--- src/rtl/intr_req_collector_pkg.sv ---
// Shared definitions for the interrupt request collector.
// Holds the line count, channel-number width, bus encodings and
// the collector FSM state type.
package intr_pkg;

    localparam int unsigned NCH = 9;   // lines per bus
    localparam int unsigned CHW = 4;   // channel-number width

    typedef enum logic [1:0] {
        BUS_A = 2'd0,
        BUS_B = 2'd1,
        BUS_C = 2'd2
    } bus_e;

    typedef enum logic [1:0] {
        IDLE,
        WAIT,
        OFFER,
        CLEAR
    } state_e;

endpackage

--- src/rtl/intr_req_collector_if.sv ---
// Service handshake between the collector and the service agent.
//   svc_valid : a granted interrupt is offered
//   svc_bus   : winning bus (0=A, 1=B, 2=C)
//   svc_chan  : winning line index
//   svc_ready : service agent accepts the offer
// master = collector side, slave = service agent side.
interface intr_req_collector_if;
    import intr_pkg::*;

    logic           svc_valid;
    logic [1:0]     svc_bus;
    logic [CHW-1:0] svc_chan;
    logic           svc_ready;

    modport master (
        output svc_valid,
        output svc_bus,
        output svc_chan,
        input  svc_ready
    );

    modport slave (
        input  svc_valid,
        input  svc_bus,
        input  svc_chan,
        output svc_ready
    );

endinterface

--- src/rtl/intr_req_collector_pend_bank.sv ---
// Pending register for one interrupt bus.
//   clk, rst_n : clock, synchronous active-low reset
//   set        : request pulses, one bit per line
//   clr_en     : clear the line selected by clr_idx this cycle
//   clr_idx    : line to clear
//   pend       : pending bits
//   overrun    : registered pulse, a request hit an already-pending line
module intr_pend_bank
    import intr_pkg::*;
(
    input  logic           clk,
    input  logic           rst_n,
    input  logic [NCH-1:0] set,
    input  logic           clr_en,
    input  logic [CHW-1:0] clr_idx,
    output logic [NCH-1:0] pend,
    output logic           overrun
);

    logic [NCH-1:0] clr_mask;

    // An out-of-range index shifts the single bit out, clearing nothing.
    always_comb begin
        clr_mask = '0;
        if (clr_en) begin
            clr_mask = NCH'(1) << clr_idx;
        end
    end

    // Set is applied after the clear so a same-cycle request keeps the bit.
    always_ff @(posedge clk) begin
        if (!rst_n) begin
            pend    <= '0;
            overrun <= 1'b0;
        end else begin
            pend    <= (pend & ~clr_mask) | set;
            overrun <= |(set & pend);
        end
    end

endmodule

--- src/rtl/intr_req_collector.sv ---
// Request-side front end for the 27-line interrupt priority arbiter.
// Captures request pulses into pending registers, presents a frozen
// snapshot to the arbiter, samples its registered grant after LAT
// cycles, offers the winner to a service agent and clears the serviced
// pending bit on acceptance.
//   clk, rst_n          : clock, synchronous active-low reset
//   irq_a/b/c           : request pulses per bus
//   en_in               : per-line enable, snapshotted to E_out
//   E_out/A_out/B_out/C_out : arbiter inputs (registered snapshot)
//   PA_in/PB_in/PC_in   : arbiter bus-grant flags
//   Chan_in             : granted line index
//   svc                 : service handshake (master side)
//   overrun             : pulse, request hit an already-pending line
//   grant_err           : pulse, malformed grant
module intr_req_collector
    import intr_pkg::*;
#(
    parameter int unsigned LAT = 2
) (
    input  logic                        clk,
    input  logic                        rst_n,
    input  logic [NCH-1:0]              irq_a,
    input  logic [NCH-1:0]              irq_b,
    input  logic [NCH-1:0]              irq_c,
    input  logic [NCH-1:0]              en_in,
    output logic [NCH-1:0]              E_out,
    output logic [NCH-1:0]              A_out,
    output logic [NCH-1:0]              B_out,
    output logic [NCH-1:0]              C_out,
    input  logic                        PA_in,
    input  logic                        PB_in,
    input  logic                        PC_in,
    input  logic [CHW-1:0]              Chan_in,
    intr_req_collector_if.master        svc,
    output logic                        overrun,
    output logic                        grant_err
);

    localparam int unsigned WCW = (LAT == 0) ? 1 : $clog2(LAT + 1);

    state_e         state_q, state_d;
    logic [WCW-1:0] wcnt_q, wcnt_d;
    logic [NCH-1:0] e_d, a_d, b_d, c_d;
    bus_e           bus_q, bus_d;
    logic [CHW-1:0] chan_q, chan_d;
    logic           gerr_d;

    logic [NCH-1:0] pend_a, pend_b, pend_c;
    logic           ovr_a, ovr_b, ovr_c;
    logic           clr_a, clr_b, clr_c;

    logic [2:0]     flags;
    logic           one_hot, none_set, chan_ok;

    assign clr_a = (state_q == CLEAR) && (bus_q == BUS_A);
    assign clr_b = (state_q == CLEAR) && (bus_q == BUS_B);
    assign clr_c = (state_q == CLEAR) && (bus_q == BUS_C);

    intr_pend_bank u_bank_a (
        .clk     (clk),
        .rst_n   (rst_n),
        .set     (irq_a),
        .clr_en  (clr_a),
        .clr_idx (chan_q),
        .pend    (pend_a),
        .overrun (ovr_a)
    );

    intr_pend_bank u_bank_b (
        .clk     (clk),
        .rst_n   (rst_n),
        .set     (irq_b),
        .clr_en  (clr_b),
        .clr_idx (chan_q),
        .pend    (pend_b),
        .overrun (ovr_b)
    );

    intr_pend_bank u_bank_c (
        .clk     (clk),
        .rst_n   (rst_n),
        .set     (irq_c),
        .clr_en  (clr_c),
        .clr_idx (chan_q),
        .pend    (pend_c),
        .overrun (ovr_c)
    );

    assign overrun = ovr_a | ovr_b | ovr_c;

    // Grant classification
    assign flags    = {PA_in, PB_in, PC_in};
    assign one_hot  = (flags == 3'b100) || (flags == 3'b010) || (flags == 3'b001);
    assign none_set = (flags == 3'b000);
    assign chan_ok  = (Chan_in < CHW'(NCH));

    always_comb begin
        state_d = state_q;
        wcnt_d  = wcnt_q;
        e_d     = E_out;
        a_d     = A_out;
        b_d     = B_out;
        c_d     = C_out;
        bus_d   = bus_q;
        chan_d  = chan_q;
        gerr_d  = 1'b0;

        case (state_q)
            IDLE: begin
                if (|((pend_a | pend_b | pend_c) & en_in)) begin
                    e_d     = en_in;
                    a_d     = pend_a;
                    b_d     = pend_b;
                    c_d     = pend_c;
                    wcnt_d  = WCW'(LAT);
                    state_d = WAIT;
                end
            end
            WAIT: begin
                if (wcnt_q != '0) begin
                    wcnt_d = wcnt_q - WCW'(1);
                end else if (one_hot && chan_ok) begin
                    bus_d   = PA_in ? BUS_A : (PB_in ? BUS_B : BUS_C);
                    chan_d  = Chan_in;
                    state_d = OFFER;
                end else if (none_set) begin
                    state_d = IDLE;
                end else begin
                    gerr_d  = 1'b1;
                    state_d = IDLE;
                end
            end
            OFFER: begin
                if (svc.svc_ready) begin
                    state_d = CLEAR;
                end
            end
            CLEAR: begin
                state_d = IDLE;
            end
            default: begin
                state_d = IDLE;
            end
        endcase
    end

    always_ff @(posedge clk) begin
        if (!rst_n) begin
            state_q   <= IDLE;
            wcnt_q    <= '0;
            E_out     <= '0;
            A_out     <= '0;
            B_out     <= '0;
            C_out     <= '0;
            bus_q     <= BUS_A;
            chan_q    <= '0;
            grant_err <= 1'b0;
        end else begin
            state_q   <= state_d;
            wcnt_q    <= wcnt_d;
            E_out     <= e_d;
            A_out     <= a_d;
            B_out     <= b_d;
            C_out     <= c_d;
            bus_q     <= bus_d;
            chan_q    <= chan_d;
            grant_err <= gerr_d;
        end
    end

    assign svc.svc_valid = (state_q == OFFER);
    assign svc.svc_bus   = bus_q;
    assign svc.svc_chan  = chan_q;

endmodule

--- src/flat_wrapper.sv ---
// flat-port wrapper written by rule: the top's interface ports become plain ports
module intr_req_collector_flat import intr_pkg::*;
#(
    parameter int unsigned LAT = 2
)
  (clk, rst_n, irq_a, irq_b, irq_c, en_in, E_out, A_out, B_out, C_out, PA_in, PB_in, PC_in, Chan_in, overrun, grant_err, svc_svc_valid, svc_svc_bus, svc_svc_chan, svc_svc_ready);
  intr_req_collector_if svc_i ();
  input  logic clk;
  input  logic rst_n;
  input  logic [NCH-1:0] irq_a;
  input  logic [NCH-1:0] irq_b;
  input  logic [NCH-1:0] irq_c;
  input  logic [NCH-1:0] en_in;
  output logic [NCH-1:0] E_out;
  output logic [NCH-1:0] A_out;
  output logic [NCH-1:0] B_out;
  output logic [NCH-1:0] C_out;
  input  logic PA_in;
  input  logic PB_in;
  input  logic PC_in;
  input  logic [CHW-1:0] Chan_in;
  output logic overrun;
  output logic grant_err;
  output wire logic [$bits(svc_i.svc_valid)-1:0] svc_svc_valid;
  output wire logic [$bits(svc_i.svc_bus)-1:0] svc_svc_bus;
  output wire logic [$bits(svc_i.svc_chan)-1:0] svc_svc_chan;
  input wire logic [$bits(svc_i.svc_ready)-1:0] svc_svc_ready;
  assign svc_svc_valid = svc_i.svc_valid;
  assign svc_svc_bus = svc_i.svc_bus;
  assign svc_svc_chan = svc_i.svc_chan;
  assign svc_i.svc_ready = svc_svc_ready;
  intr_req_collector #(.LAT(LAT)) u_core (.clk(clk), .rst_n(rst_n), .irq_a(irq_a), .irq_b(irq_b), .irq_c(irq_c), .en_in(en_in), .E_out(E_out), .A_out(A_out), .B_out(B_out), .C_out(C_out), .PA_in(PA_in), .PB_in(PB_in), .PC_in(PC_in), .Chan_in(Chan_in), .svc(svc_i), .overrun(overrun), .grant_err(grant_err));
endmodule
--- config.mk ---
export PLATFORM = ihp-sg13g2
export DESIGN_NAME = intr_req_collector_flat
export DESIGN_NICKNAME = d
export VERILOG_FILES = /design/src/rtl/intr_req_collector_pkg.sv /design/src/rtl/intr_req_collector_if.sv /design/src/rtl/intr_req_collector_pend_bank.sv /design/src/rtl/intr_req_collector.sv /design/src/flat_wrapper.sv
export SDC_FILE = /design/constraint.sdc
export NUM_CORES = 1
export LEC_CHECK = 0
export BUFFER_PORTS_ARGS = -buffer_cell sg13g2_buf_2
export CORE_MARGIN = 18
export CORE_UTILIZATION = 45
export CTS_BUF_LIST = sg13g2_buf_4 sg13g2_buf_8
export DETAILED_ROUTE_END_ITERATION = 7
export PLACE_DENSITY = 0.67
export SYNTH_ARGS = -nofsm -noshare
export SYNTH_HDL_FRONTEND = slang
export SYNTH_SLANG_ARGS = --single-unit
--- constraint.sdc ---
create_clock -name clk -period 2.8 [get_ports clk]
set_input_delay 0.56 -clock clk [delete_from_list [all_inputs] [get_ports clk]]
set_output_delay 0.56 -clock clk [all_outputs]
set_load 0.05 [all_outputs]
**After elaboration in Yosys (flattened, before gate mapping)**

Cells that the tools add are included.
Widths: inputs -> output; s select.

- Register bits after elaboration: 77
- Input bits: 46
- Output and inout bits: 45
- Logic and storage cells: 84

- $add $sub $neg: 1
- Magnitude comparators: 1
- Equal/unequal tests: 12
- Shifts and indexed selects: 1
- Mux-type cells: 14
- Bitwise logic cells: 20
- Reductions and logical operators: 20

Operator list:

| operator | count |
|---|---|
| $and 9x9->9 | 7 |
| $or 9x9->9 | 5 |
| $reduce_or 9->1 | 4 |
| $mux 9 | 3 |
| $not 9->9 | 3 |
| $mux 2 | 8 |
| $reduce_and 3->1 | 3 |
| $shl 1x4->9 const A | 1 |
| $pmux 2 s4 | 1 |
| $eq 2x2->1 const B | 3 |
| $ne 2x1->1 const B | 3 |
| $eq 2x1->1 const B | 2 |
| $logic_and 1x1->1 | 4 |
| $logic_not 2->1 | 2 |
| $lt 4x4->1 const B | 1 |
| $pmux 2 s2 | 1 |
| $reduce_bool 2->1 | 2 |
| $reduce_or 4->1 | 1 |
| $eq 3x1->1 const B | 1 |
| $eq 3x2->1 const B | 1 |
| $eq 3x3->1 const B | 1 |
| $logic_not 3->1 | 1 |
| $not 1->1 | 3 |
| $logic_or 1x1->1 | 2 |
| 5 further kinds | 6 |

**Longest topological paths before layout**

Gate-level depths: netlist of the first run.

- Word-level depth: 7
- Depth in mapped cells: 8
- Depth with buffers taken out: 5

**Hierarchy**

Synthesis of the first run repeated with hierarchy kept, for this count alone.

- Cells, all modules: 538
- Area, all modules: 8300.4 µm²

Modules (own cells, without submodules):

| module | instances | cells an instance | area an instance (µm²) | seq. area each (µm²) |
|---|---|---|---|---|
| intr_req_collector | 1 | 379 | 5682.5 | 2302.5 |
| intr_pend_bank | 3 | 53 | 872.6 | 489.9 |

**Worst setup path before layout of the first run**

Ideal clock, no wire load.

- Path type: input port to flip-flop
- Start point: in Chan_in[2]
- End point: reg u_core.chan_q[1], in the netlist u_core.svc.svc_chan[1]
- Library setup time: 0.117 ns
- Arrival time: 1.152 ns
- Data required time: 2.683 ns
- Slack: 1.531 ns
- Cell stages on the path: 6
- Path buffers: 1
- Path through: nor3_1 nand2b_1 nand4_1 buf_4 mux2_1 and2_1

- Word-level cells in the longest chain between the ends: 3

RTL lines:

| element | RTL line | text |
|---|---|---|
| from (decl) | flat_wrapper.sv:21 | `input logic [CHW-1:0] Chan_in;` |
| $lt 4x4->1 | intr_req_collector.sv:95 | `assign chan_ok = (Chan_in < CHW'(NCH));` |
| $logic_and 1x1->1 | intr_req_collector.sv:122 | `end else if (one_hot && chan_ok) begin` |
| $reduce_and 3->1 (no source line) | -- |  |
| to (signal assigned) | intr_req_collector.sv:166 | `chan_q <= chan_d;` |
| to (decl) | intr_req_collector.sv:45 | `logic [CHW-1:0] chan_q, chan_d;` |

Every way passes these cells.
A chain may end at the register's enable or synchronous reset.

**Worst setup path after layout of the first run**

- Start point: reg u_core.u_bank_a.pend[6]
- End point: reg u_core.wcnt_q[0]

- Word-level cells in the longest chain between the ends: 6

RTL lines:

| element | RTL line | text |
|---|---|---|
| from (decl) | intr_req_collector_pend_bank.sv:16 | `output logic [NCH-1:0] pend,` |
| from (signal assigned) | intr_req_collector_pend_bank.sv:36 | `pend <= (pend & ~clr_mask) \| set;` |
| $or 9x9->9 (2 in a row) | intr_req_collector.sv:110 | `if (\|((pend_a \| pend_b \| pend_c) & en_in)) begin` |
| $and 9x9->9 | intr_req_collector.sv:110 |  |
| $reduce_or 9->1 | intr_req_collector.sv:110 |  |
| $ne 2x1->1 (no source line) | -- |  |
| $reduce_and 3->1 (no source line) | -- |  |
| to (signal assigned) | intr_req_collector.sv:160 | `wcnt_q <= wcnt_d;` |
| to (decl) | intr_req_collector.sv:42 | `logic [WCW-1:0] wcnt_q, wcnt_d;` |

Every way passes these cells.

==> flow_metrics.py, run 1 <==
metrics = {
    "run_status": {
        "violations": "max-fanout violations",
        "outcome": "finished, violations left",
    },
    "worst_setup_path": {
        "crit_start": "u_core.u_bank_a.pend[6]",
        "r2r_slack_ns": 1.17,
        "worstPathArrival_ns": 1.85,
        "criticalPathCategory": "reg -> reg",
        "cp-end-kind": "register",
        "startpoint_type": "register",
        "path_common_cell": "buf_1",
        "crit_path_max_incr_delay_ns": 0.24,
        "path_max_fanout": 8,
        "crit_slowest_cell": "dfrbpq_1",
        "reg2reg_to": "u_core.wcnt_q[0]",
        "cp.required_ns": 3.02,
        "path_cells": "or3_1 > a22oi_1 > nand3_1 > buf_1 > buf_1 > buf_1 > or4_1 > a21oi_2",
        "critPathBufInv": 3,
        "r2r-start": "u_core.u_bank_a.pend[6]",
        "crit_path_end": "u_core.wcnt_q[0]",
        "r2r.worst_path.cells": 8,
        "cp.depth": 8,
        "crit_family": "simple AND/OR/NAND/NOR gates",
    },
    "place": {
        "detailed_place_hpwl_um": 15540,
        "place_area_um2": 9616,
        "placement.io_buffers": 90,
        "gp_congestion": 0.5310,
    },
    "global_routing": {
        "grt_pass1_vias": 4455,
        "grt-ovfl-total": 0,
        "grt_usage": 0.08790,
        "grt_pass1_wl_um": 30050,
        "grt_max_degree": 17,
        "antenna_found_initial": 0,
    },
    "sta": {
        "hold_viol": 0,
        "fin_crit_sh": 0.5821,
        "slew_viol_final": 0,
        "tns_ns": 0,
        "min_period_ns": 1.630,
        "grt_setup_unrepaired": "no",
        "max-slew-margin-rel": 0.7971,
        "holdWs_ns": 0.3572,
        "fmax_mhz": 613.6,
        "drv_fanout": 1,
        "setup_viol": 0,
        "tightest_slew_ns": 0.5087,
        "skew_ns": 0.003270,
    },
    "cells_and_area": {
        "final_common_cell": "nand4_1",
        "drive_gt1_frac": 0.1601,
        "n_antenna_cell": 0,
        "utilization": 0.5366,
        "layout_common_cells": "nand4_1 (112), buf_2 (90), dfrbpq_1 (77), tiehi (77), nand2_1 (71)",
        "syn_to_final_growth_pct": 17.68,
        "fin_area_um2": 10020,
        "num-nets-final": 782,
    },
    "cts": {
        "ctsHtreeMaxLevel": 4,
        "clock_path_buffers": 2,
        "clock_sinks": 77,
        "cts-root-buf": "buf_4",
        "postCtsSetupBuffers": 0,
        "clock_latency_ns": 0.34,
        "cts_hold_buf": 0,
        "numCtsBuffers": 17,
        "post_cts_resized": 0,
        "clk_pin_slew_ns": 0.03,
        "cts_tree": "done",
    },
    "floorplanning": {
        "die_x_um": 173.6,
        "start_util": 0.4560,
        "die-area_um2": 30130,
        "pin_count": 91,
        "fp-row-count": 36,
        "core_area_um2": 18680,
        "die_y_um": 173.6,
        "taps": 0,
    },
    "run": {
        "maxCapViolCount": 0,
    },
    "yosys": {
        "synthesis.area_um2": 8519,
        "synthTopCellsByArea": "dfrbpq_1 (44%), nand4_1 (14%), or3_1 (6.7%)",
        "synth.distinct_cells": 29,
        "ys_seq_elements": 77,
        "synth.avg_cell_area_um2": 15.89,
        "post-synth-top-area-fraction": 0.4428,
        "ys_seq_area_frac": 0.4428,
        "synth.largest_area_cell": "dfrbpq_1",
        "yosysWarnings": 1,
        "synth_cells": 536,
    },
    "drt": {
        "wl_um": 19280,
        "antenna_left": 0,
        "via_per_inst": 6.091,
        "routedWlPerCell_um": 26.15,
        "dr.pass1.iters": 5,
        "post-route-drc-count": 0,
        "vias": 4489,
        "drtIter0Drc": 402,
    },
    "pwr": {
        "power_per_cell_area_nw_per_um2": 296.2,
        "leakage_nw": 577.5,
        "peakVddDrop_v": 0.004812,
    },
    "min_path": {
        "min_path_type": "reg -> reg",
    },
}
-- final cells by class --
cell class,instances,area (µm²)
Tie cell,77,558.8
Timing Repair Buffer,158,1310
Clock buffer,17,391.9
Fill cell,1104,8657
Sequential cell,77,3772
Clock inverter,3,16.33
Inverter,9,48.99
Multi-Input combinational cell,396,3926
-- stage by stage --
step | std cells | total power, mW | setup WS [ns]
after global placement | 717 | 2.241 | 1.024
after detailed placement | 717 | 2.254 | 0.9680
after CTS | 737 | 2.988 | 1.179
final | 737 | 2.970 | 1.170
after global routing | 737 | 3.091 | 1.056
after floorplan | 612 | 2.095 | 1.531
-- synthesized netlist by cell type (all sizes together) --
cell type / number
a21oi: 31
a221oi: 3
a22oi: 14
and2: 4
buf: 53
dfrbpq: 77
inv: 9
mux2: 6
nand2: 71
nand2b: 45
nand3: 2
nand3b: 1
nand4: 112
nor2: 39
nor3: 12
nor4: 2
o21ai: 6
or2: 2
or3: 45
or4: 1
tiehi: 1
-- flip-flops by register name (all words and copies together), names as in the netlist --
| register | cells |
|---|---|
| u_core.state_q | 2 |
| u_core.u_bank_b.pend | 9 |
| u_core.u_bank_a.pend | 9 |
| u_core.A_out | 9 |
| u_core.u_bank_a.overrun | 1 |
| u_core.u_bank_c.pend | 9 |
| u_core.C_out | 9 |
| u_core.grant_err | 1 |
| u_core.svc.svc_chan | 4 |
| u_core.u_bank_c.overrun | 1 |
| u_core.svc.svc_bus | 2 |
| u_core.wcnt_q | 2 |
| u_core.E_out | 9 |
| u_core.u_bank_b.overrun | 1 |
| u_core.B_out | 9 |
-- power by group --
part           switching [mW]  total, mW  internal, mW
clock                   0.294      0.729         0.434
combinational           0.368      0.543         0.175
sequential             0.0651       1.70          1.63
total                   0.727       2.97          2.24
-- cells by family (layout without fill, tap and decap cells) --
kind of cell    count (synthesis)  in the layout  synth area share
flops                          77             77            0.4428
simple gates                  336            336            0.3851
other cells                     1             77         0.0008520
buf+inv                        62            187           0.09543
compound gates                 54             54           0.06299
mux                             6              6           0.01278
-- routing by layer --
layer	global-route usage	wire length [µm]
Metal5	0	0
Metal2	0.2276	9901
Metal4	0.002091	737
Metal3	0.1335	8636
-- how the worst min path moves through the flow --
stage	cells past startpoint	slack (ns)	start	endpoint
final	2	0.36	u_core.u_bank_c.pend[1]	u_core.u_bank_c.pend[1]
after global routing	3	0.36	irq_b[4]	u_core.u_bank_b.pend[4]
after CTS	2	0.36	u_core.wcnt_q[1]	u_core.wcnt_q[1]
after detailed placement	2	0.35	u_core.wcnt_q[1]	u_core.wcnt_q[1]
after global placement	2	0.34	u_core.wcnt_q[1]	u_core.wcnt_q[1]
after floorplan	2	0.31	u_core.u_bank_c.pend[2]	u_core.u_bank_c.pend[2]
-- worst reg2reg max path, stage delays in order, from the launching register on --
cell and delay [ns]:
dfrbpq_1 0.24, or3_1 0.20, a22oi_1 0.10, nand3_1 0.22, buf_1 0.17, buf_1 0.13, buf_1 0.16, or4_1 0.22
a21oi_2 0.07
Power figures use the tool's default switching activity.
==> run 2: changes to the inputs <==
--- a/config.mk
+++ b/config.mk
@@ -10,7 +10,7 @@
 export CORE_UTILIZATION = 45
 export CTS_BUF_LIST = sg13g2_buf_4 sg13g2_buf_8
 export DETAILED_ROUTE_END_ITERATION = 7
-export PLACE_DENSITY = 0.67
+export PLACE_DENSITY = 0.7
 export SYNTH_ARGS = -nofsm -noshare
 export SYNTH_HDL_FRONTEND = slang
 export SYNTH_SLANG_ARGS = --single-unit
==> constraint.sdc (replaced) <==
create_clock -name clk -period 1.4 [get_ports clk]
set_input_delay 0.28 -clock clk [delete_from_list [all_inputs] [get_ports clk]]
set_output_delay 0.28 -clock clk [all_outputs]
set_load 0.05 [all_outputs]
==> run 2 against run 1 <==
Compared with the run above:
- the flow still finishes with violations (max-fanout violations)
- sequential cell count unchanged
- cell count increased by 5.8%
- first-iteration DRC count decreased by 23%
- maximum frequency increased by 30%
- sequential power increased by 98%
- sequential share of layout area decreased by 1.3 points
- clock-buffer cell count unchanged
- die area unchanged
- clock skew increased by 0.0014 ns
- routed wire length increased by 3.7%
- combinational power increased by 120%
- critical endpoint is now u_core.B_out[3]
==> flow_metrics.py, run 2 (same netlist as run 1, synthesis figures left out) <==
metrics = {
    "run_status": {
        "outcome": "finished, violations left",
        "violations": "max-fanout violations",
    },
    "floorplanning": {
        "start_util": 0.4560,
        "core_area_um2": 18680,
        "die-area_um2": 30130,
        "fp-row-count": 36,
        "die_y_um": 173.6,
        "die_x_um": 173.6,
        "pin_count": 91,
        "taps": 0,
    },
    "drt": {
        "vias": 4768,
        "routedWlPerCell_um": 25.62,
        "via_per_inst": 6.113,
        "antenna_left": 0,
        "post-route-drc-count": 0,
        "drtIter0Drc": 311,
        "wl_um": 19980,
        "dr.pass1.iters": 5,
    },
    "pwr": {
        "power_per_cell_area_nw_per_um2": 576.6,
        "leakage_nw": 562.0,
        "peakVddDrop_v": 0.008112,
    },
    "sta": {
        "fmax_mhz": 795.4,
        "fin_ws_ns": 0.1427,
        "slew_viol_final": 0,
        "drv_fanout": 1,
        "min_period_ns": 1.257,
        "skew_ns": 0.004642,
        "max-slew-margin-rel": 0.8144,
        "tns_ns": 0,
        "grt_setup_unrepaired": "no",
        "tightest_slew_ns": 0.4655,
        "setup_viol": 0,
        "hold_viol": 0,
        "fin_crit_sh": 0.8980,
    },
    "worst_setup_path": {
        "path_max_fanout": 8,
        "cp-end-kind": "register",
        "criticalPathCategory": "reg -> reg",
        "path_common_cell": "or3_1",
        "cp.required_ns": 1.61,
        "worstPathArrival_ns": 1.47,
        "crit_path_max_incr_delay_ns": 0.23,
        "path_cells": "or3_1 > a22oi_1 > nand3_1 > buf_2 > buf_1 > or3_1 > nand4_1",
        "startpoint_type": "register",
        "crit_slowest_cell": "dfrbpq_1",
    },
    "cells_and_area": {
        "n_antenna_cell": 0,
        "fillers": 1079,
        "layout_common_cells": "nand4_1 (112), buf_2 (100), buf_1 (99), dfrbpq_1 (77), tiehi (77)",
        "syn_to_final_growth_pct": 21.83,
        "drive_gt1_frac": 0.1667,
        "final_common_cell": "nand4_1",
        "num-nets-final": 825,
    },
    "place": {
        "dp_slack_ns": 0.1287,
        "placement.io_buffers": 90,
        "gp_congestion": 0.5317,
        "detailed_place_hpwl_um": 16430,
    },
    "cts": {
        "numCtsBuffers": 17,
        "clk_pin_slew_ns": 0.03,
        "ctsHtreeMaxLevel": 4,
        "clock_sinks": 77,
        "cts_hold_buf": 0,
        "post_cts_resized": 0,
        "cts_tree": "done",
        "cts-root-buf": "buf_4",
        "clock_path_buffers": 2,
        "postCtsSetupBuffers": 0,
        "clock_latency_ns": 0.34,
    },
    "global_routing": {
        "antenna_found_initial": 0,
        "grt_max_degree": 17,
        "grt_pass1_wl_um": 31460,
        "grt-ovfl-total": 0,
        "grt_usage": 0.09110,
        "grt_pass1_vias": 4804,
    },
    "run": {
        "maxCapViolCount": 0,
    },
    "min_path": {
        "min_path_type": "in -> reg",
    },
}
-- run 2: changes by cell type in the layout (fill, tap and decap cells not counted), sizes merged --
| cell | before | now |
|---|---|---|
| buf | 175 | 218 |
-- run 2: layout make-up --
type | count | area [µm²] | area share
multi-input combinational | 396 | 3926 | 0.3783
timing repair buffer | 201 | 1664 | 0.1603
clock buffer | 17 | 391.9 | 0.03776
inverter | 9 | 48.99 | 0.004720
clock inverter | 3 | 16.33 | 0.001573
tie | 77 | 558.8 | 0.05385
sequential | 77 | 3772 | 0.3635
-- run 2: worst paths after layout --
check,from,end,slack (ns),cells after the start
hold reg to reg,u_core.wcnt_q[1],u_core.wcnt_q[1],0.36,2
hold / removal,irq_b[3],u_core.u_bank_b.pend[3],0.11,3
setup / recovery,u_core.u_bank_c.pend[6],u_core.B_out[3],0.14,7
setup reg to reg,u_core.u_bank_c.pend[6],u_core.B_out[3],0.14,7
-- run 2: worst max-delay path, delay by kind of cell (launching register included) --
kind / cells / cell delay [ns]
buffers and inverters: 2 / 0.29
AND/OR/NAND/NOR: 4 / 0.53
AO/OA/AOI/OAI: 1 / 0.09
flip-flops: 1 / 0.23
-- run 2: layer usage --
metal	routed length [µm]	track usage
Metal4	935	0.004630
Metal2	9542	0.2179
Metal3	9459	0.1502
Metal5	44	0
-- run 2: power breakdown --
| part | internal [mW] | switching [mW] | total (mW) |
|---|---|---|---|
| logic | 0.386 | 0.788 | 1.17 |
| registers | 3.26 | 0.0928 | 3.36 |
| clock network | 0.868 | 0.584 | 1.45 |
-- run 2: stage by stage --
| step | power [mW] | instance area (µm²) | std cells | util | hold slack [ns] |
|---|---|---|---|---|---|
| final | 5.985 | 10380 | 780 | 0.5556 | 0.1061 |
| after global routing | 6.232 | 10380 | 780 | 0.5556 | 0.06801 |
| after CTS | 6.017 | 10380 | 780 | 0.5556 | 0.08900 |
| after detailed placement | 4.557 | 9970 | 760 | 0.5337 | 0.3495 |
| after global placement | 4.521 | 9956 | 758 | 0.5329 | 0.3305 |
| after floorplan | 4.190 | 9070 | 612 | - | 0.3092 |
==> run 3: changes to the inputs <==
--- a/config.mk
+++ b/config.mk
@@ -10,7 +10,7 @@
 export CORE_UTILIZATION = 45
 export CTS_BUF_LIST = sg13g2_buf_4 sg13g2_buf_8
 export DETAILED_ROUTE_END_ITERATION = 7
-export PLACE_DENSITY = 0.7
+export PLACE_DENSITY = 0.67
 export SYNTH_ARGS = -nofsm -noshare
 export SYNTH_HDL_FRONTEND = slang
 export SYNTH_SLANG_ARGS = --single-unit
==> constraint.sdc (replaced) <==
create_clock -name clk -period 1.18 [get_ports clk]
set_input_delay 0.236 -clock clk [delete_from_list [all_inputs] [get_ports clk]]
set_output_delay 0.236 -clock clk [all_outputs]
set_load 0.05 [all_outputs]
==> run 3 against run 2 <==
Compared with the run above:
- the flow finishes with violations (max-fanout violations, negative setup slack)
- die area stayed put
- hold slack worse by 0.050 ns
- clock-buffer cell count is the same
- clock power up 19%
- critical path depth up 1
- sequential cell count did not move
- setup slack lost 0.15 ns
- first-iteration DRC count increased by 16%
- routed wire length rose by 0.46%
- total power up 21%
- largest power group unchanged
==> flow_metrics.py, run 3 (same netlist as run 1, synthesis figures left out) <==
metrics = {
    "run_status": {
        "outcome": "finished, violations left",
        "violations": "max-fanout violations, negative setup slack",
    },
    "worst_setup_path": {
        "crit_start": "u_core.u_bank_b.pend[6]",
        "crit_path_end": "u_core.C_out[8]",
        "cp.required_ns": 1.40,
        "criticalPathCategory": "reg -> reg",
        "path_max_fanout": 7,
        "reg2reg_to": "u_core.C_out[8]",
        "cp-end-kind": "register",
        "r2r-start": "u_core.u_bank_b.pend[6]",
        "startpoint_type": "register",
        "r2r_slack_ns": -0.005,
        "r2r.worst_path.cells": 8,
        "worstPathArrival_ns": 1.41,
    },
    "cts": {
        "cts_hold_buf": 0,
        "clk_pin_slew_ns": 0.03,
        "clock_sinks": 77,
        "numCtsBuffers": 17,
        "ctsHtreeMaxLevel": 4,
        "cts-root-buf": "buf_4",
        "cts_tree": "done",
        "clock_path_buffers": 2,
        "clock_latency_ns": 0.35,
    },
    "pwr": {
        "peakVddDrop_v": 0.01292,
        "power_per_cell_area_nw_per_um2": 664.0,
        "totalPowerFinal_mw": 7.268,
        "leakage_nw": 541.3,
    },
    "place": {
        "gp_congestion": 0.5336,
        "detailed_place_hpwl_um": 16450,
        "placement.io_buffers": 90,
    },
    "sta": {
        "grt_setup_unrepaired": "yes",
        "setup_viol": 3,
        "fmax_mhz": 844.1,
        "fin_crit_sh": 1.004,
        "fin_ws_ns": -0.004734,
        "hold_viol": 0,
        "min_period_ns": 1.185,
        "drv_fanout": 1,
        "slew_viol_final": 0,
        "tightest_slew_ns": 0.3665,
        "max-slew-margin-rel": 0.8538,
        "skew_ns": 0.004784,
    },
    "drt": {
        "drtIter0Drc": 360,
        "wl_metal3_um": 9366,
        "dr.pass1.iters": 5,
        "metal2Wirelength_um": 9936,
        "wl_um": 20070,
        "wl_metal4_um": 770,
        "routedWlPerCell_um": 25.47,
        "vias": 4742,
        "via_per_inst": 6.018,
        "post-route-drc-count": 0,
        "antenna_left": 0,
    },
    "cells_and_area": {
        "syn_to_final_growth_pct": 28.48,
        "final_common_cell": "nand4_1",
        "utilization": 0.5859,
        "num-nets-final": 833,
        "layout_common_cells": "nand4_1 (112), buf_2 (107), tiehi (77), dfrbpq_1 (74), nand2_1 (71)",
        "drive_gt1_frac": 0.2157,
        "n_antenna_cell": 0,
    },
    "floorplanning": {
        "start_util": 0.4560,
        "die-area_um2": 30130,
        "die_x_um": 173.6,
        "fp-row-count": 36,
        "pin_count": 91,
        "core_area_um2": 18680,
        "die_y_um": 173.6,
        "taps": 0,
    },
    "global_routing": {
        "grt-ovfl-total": 0,
        "grt_pass1_wl_um": 31000,
        "grt_max_degree": 17,
        "antenna_found_initial": 0,
        "grt_pass1_vias": 4688,
        "grt_usage": 0.09010,
    },
    "run": {
        "maxCapViolCount": 0,
    },
    "min_path": {
        "min_path_type": "in -> reg",
    },
}
[run 3: changes by cell type in the layout (fill, tap and decap cells not counted), sizes merged]
| cell | previous run | this run |
|---|---|---|
| buf | 218 | 226 |
[run 3: critical path, cell delays in order, from the launching register on]
cell and delay, ns:
dfrbpq_2 0.19, or3_1 0.15, a22oi_1 0.10, nand3_1 0.13, buf_4 0.12, buf_8 0.09
buf_8 0.07, or3_1 0.15, nand4_1 0.05
[run 3: area by class of cell]
| type | instances | area (µm²) |
|---|---|---|
| tie cells | 77 | 558.8 |
| repair buffers | 209 | 2224 |
| multi-input cells | 396 | 3926 |
| clock buffers | 17 | 391.9 |
| fillers | 1040 | 7737 |
| flip-flops and latches | 77 | 3778 |
| clock inverters | 3 | 16.33 |
| inverters | 9 | 48.99 |
[run 3: through the flow]
stage / setup slack, ns / area, µm² / setup TNS [ns] / hold slack [ns] / std cells
final: -0.004734 / 10940 / -0.006800 / 0.05592 / 788
after global routing: -0.05981 / 10940 / -1.040 / 0.02435 / 788
after CTS: 0.001455 / 10640 / 0 / 0.03598 / 783
after detailed placement: -0.04487 / 10220 / -0.4043 / 0.3487 / 763
after global placement: -0.01070 / 10200 / -0.04767 / 0.3478 / 761
after floorplan: 0.1219 / 9070 / 0 / 0.3092 / 612
[run 3: worst min-delay path by stage]
| stage | from | end | depth (start not counted) |
|---|---|---|---|
| after CTS | irq_c[6] | u_core.u_bank_c.pend[6] | 3 |
| after global routing | irq_a[0] | u_core.u_bank_a.pend[0] | 3 |
| final | irq_a[0] | u_core.u_bank_a.pend[0] | 3 |
| after global placement | u_core.wcnt_q[1] | u_core.wcnt_q[1] | 2 |
| after floorplan | u_core.u_bank_c.pend[2] | u_core.u_bank_c.pend[2] | 2 |
| after detailed placement | u_core.wcnt_q[1] | u_core.wcnt_q[1] | 2 |
[run 3: report_power, final]
| group | internal [mW] | total [mW] | switching [mW] |
|---|---|---|---|
| clock | 1.03 | 1.73 | 0.702 |
| sequential | 3.88 | 3.98 | 0.103 |
| combinational | 0.587 | 1.55 | 0.967 |
[run 3: what timing repair did]
item / CTS / global route
setup endpoints to repair: 23 / 42
setup buffers: 0 / 7
pin swaps: 4 / 31
resized for setup: 6 / 34
[run 3: layer usage]
layer   up-vias  part of all wire  track usage
Metal1     2443                 -            -
Metal2     2132              0.49       0.2209
Metal3      167              0.47       0.1470
Metal4        0             0.038     0.001195
Metal5        -                 0            0
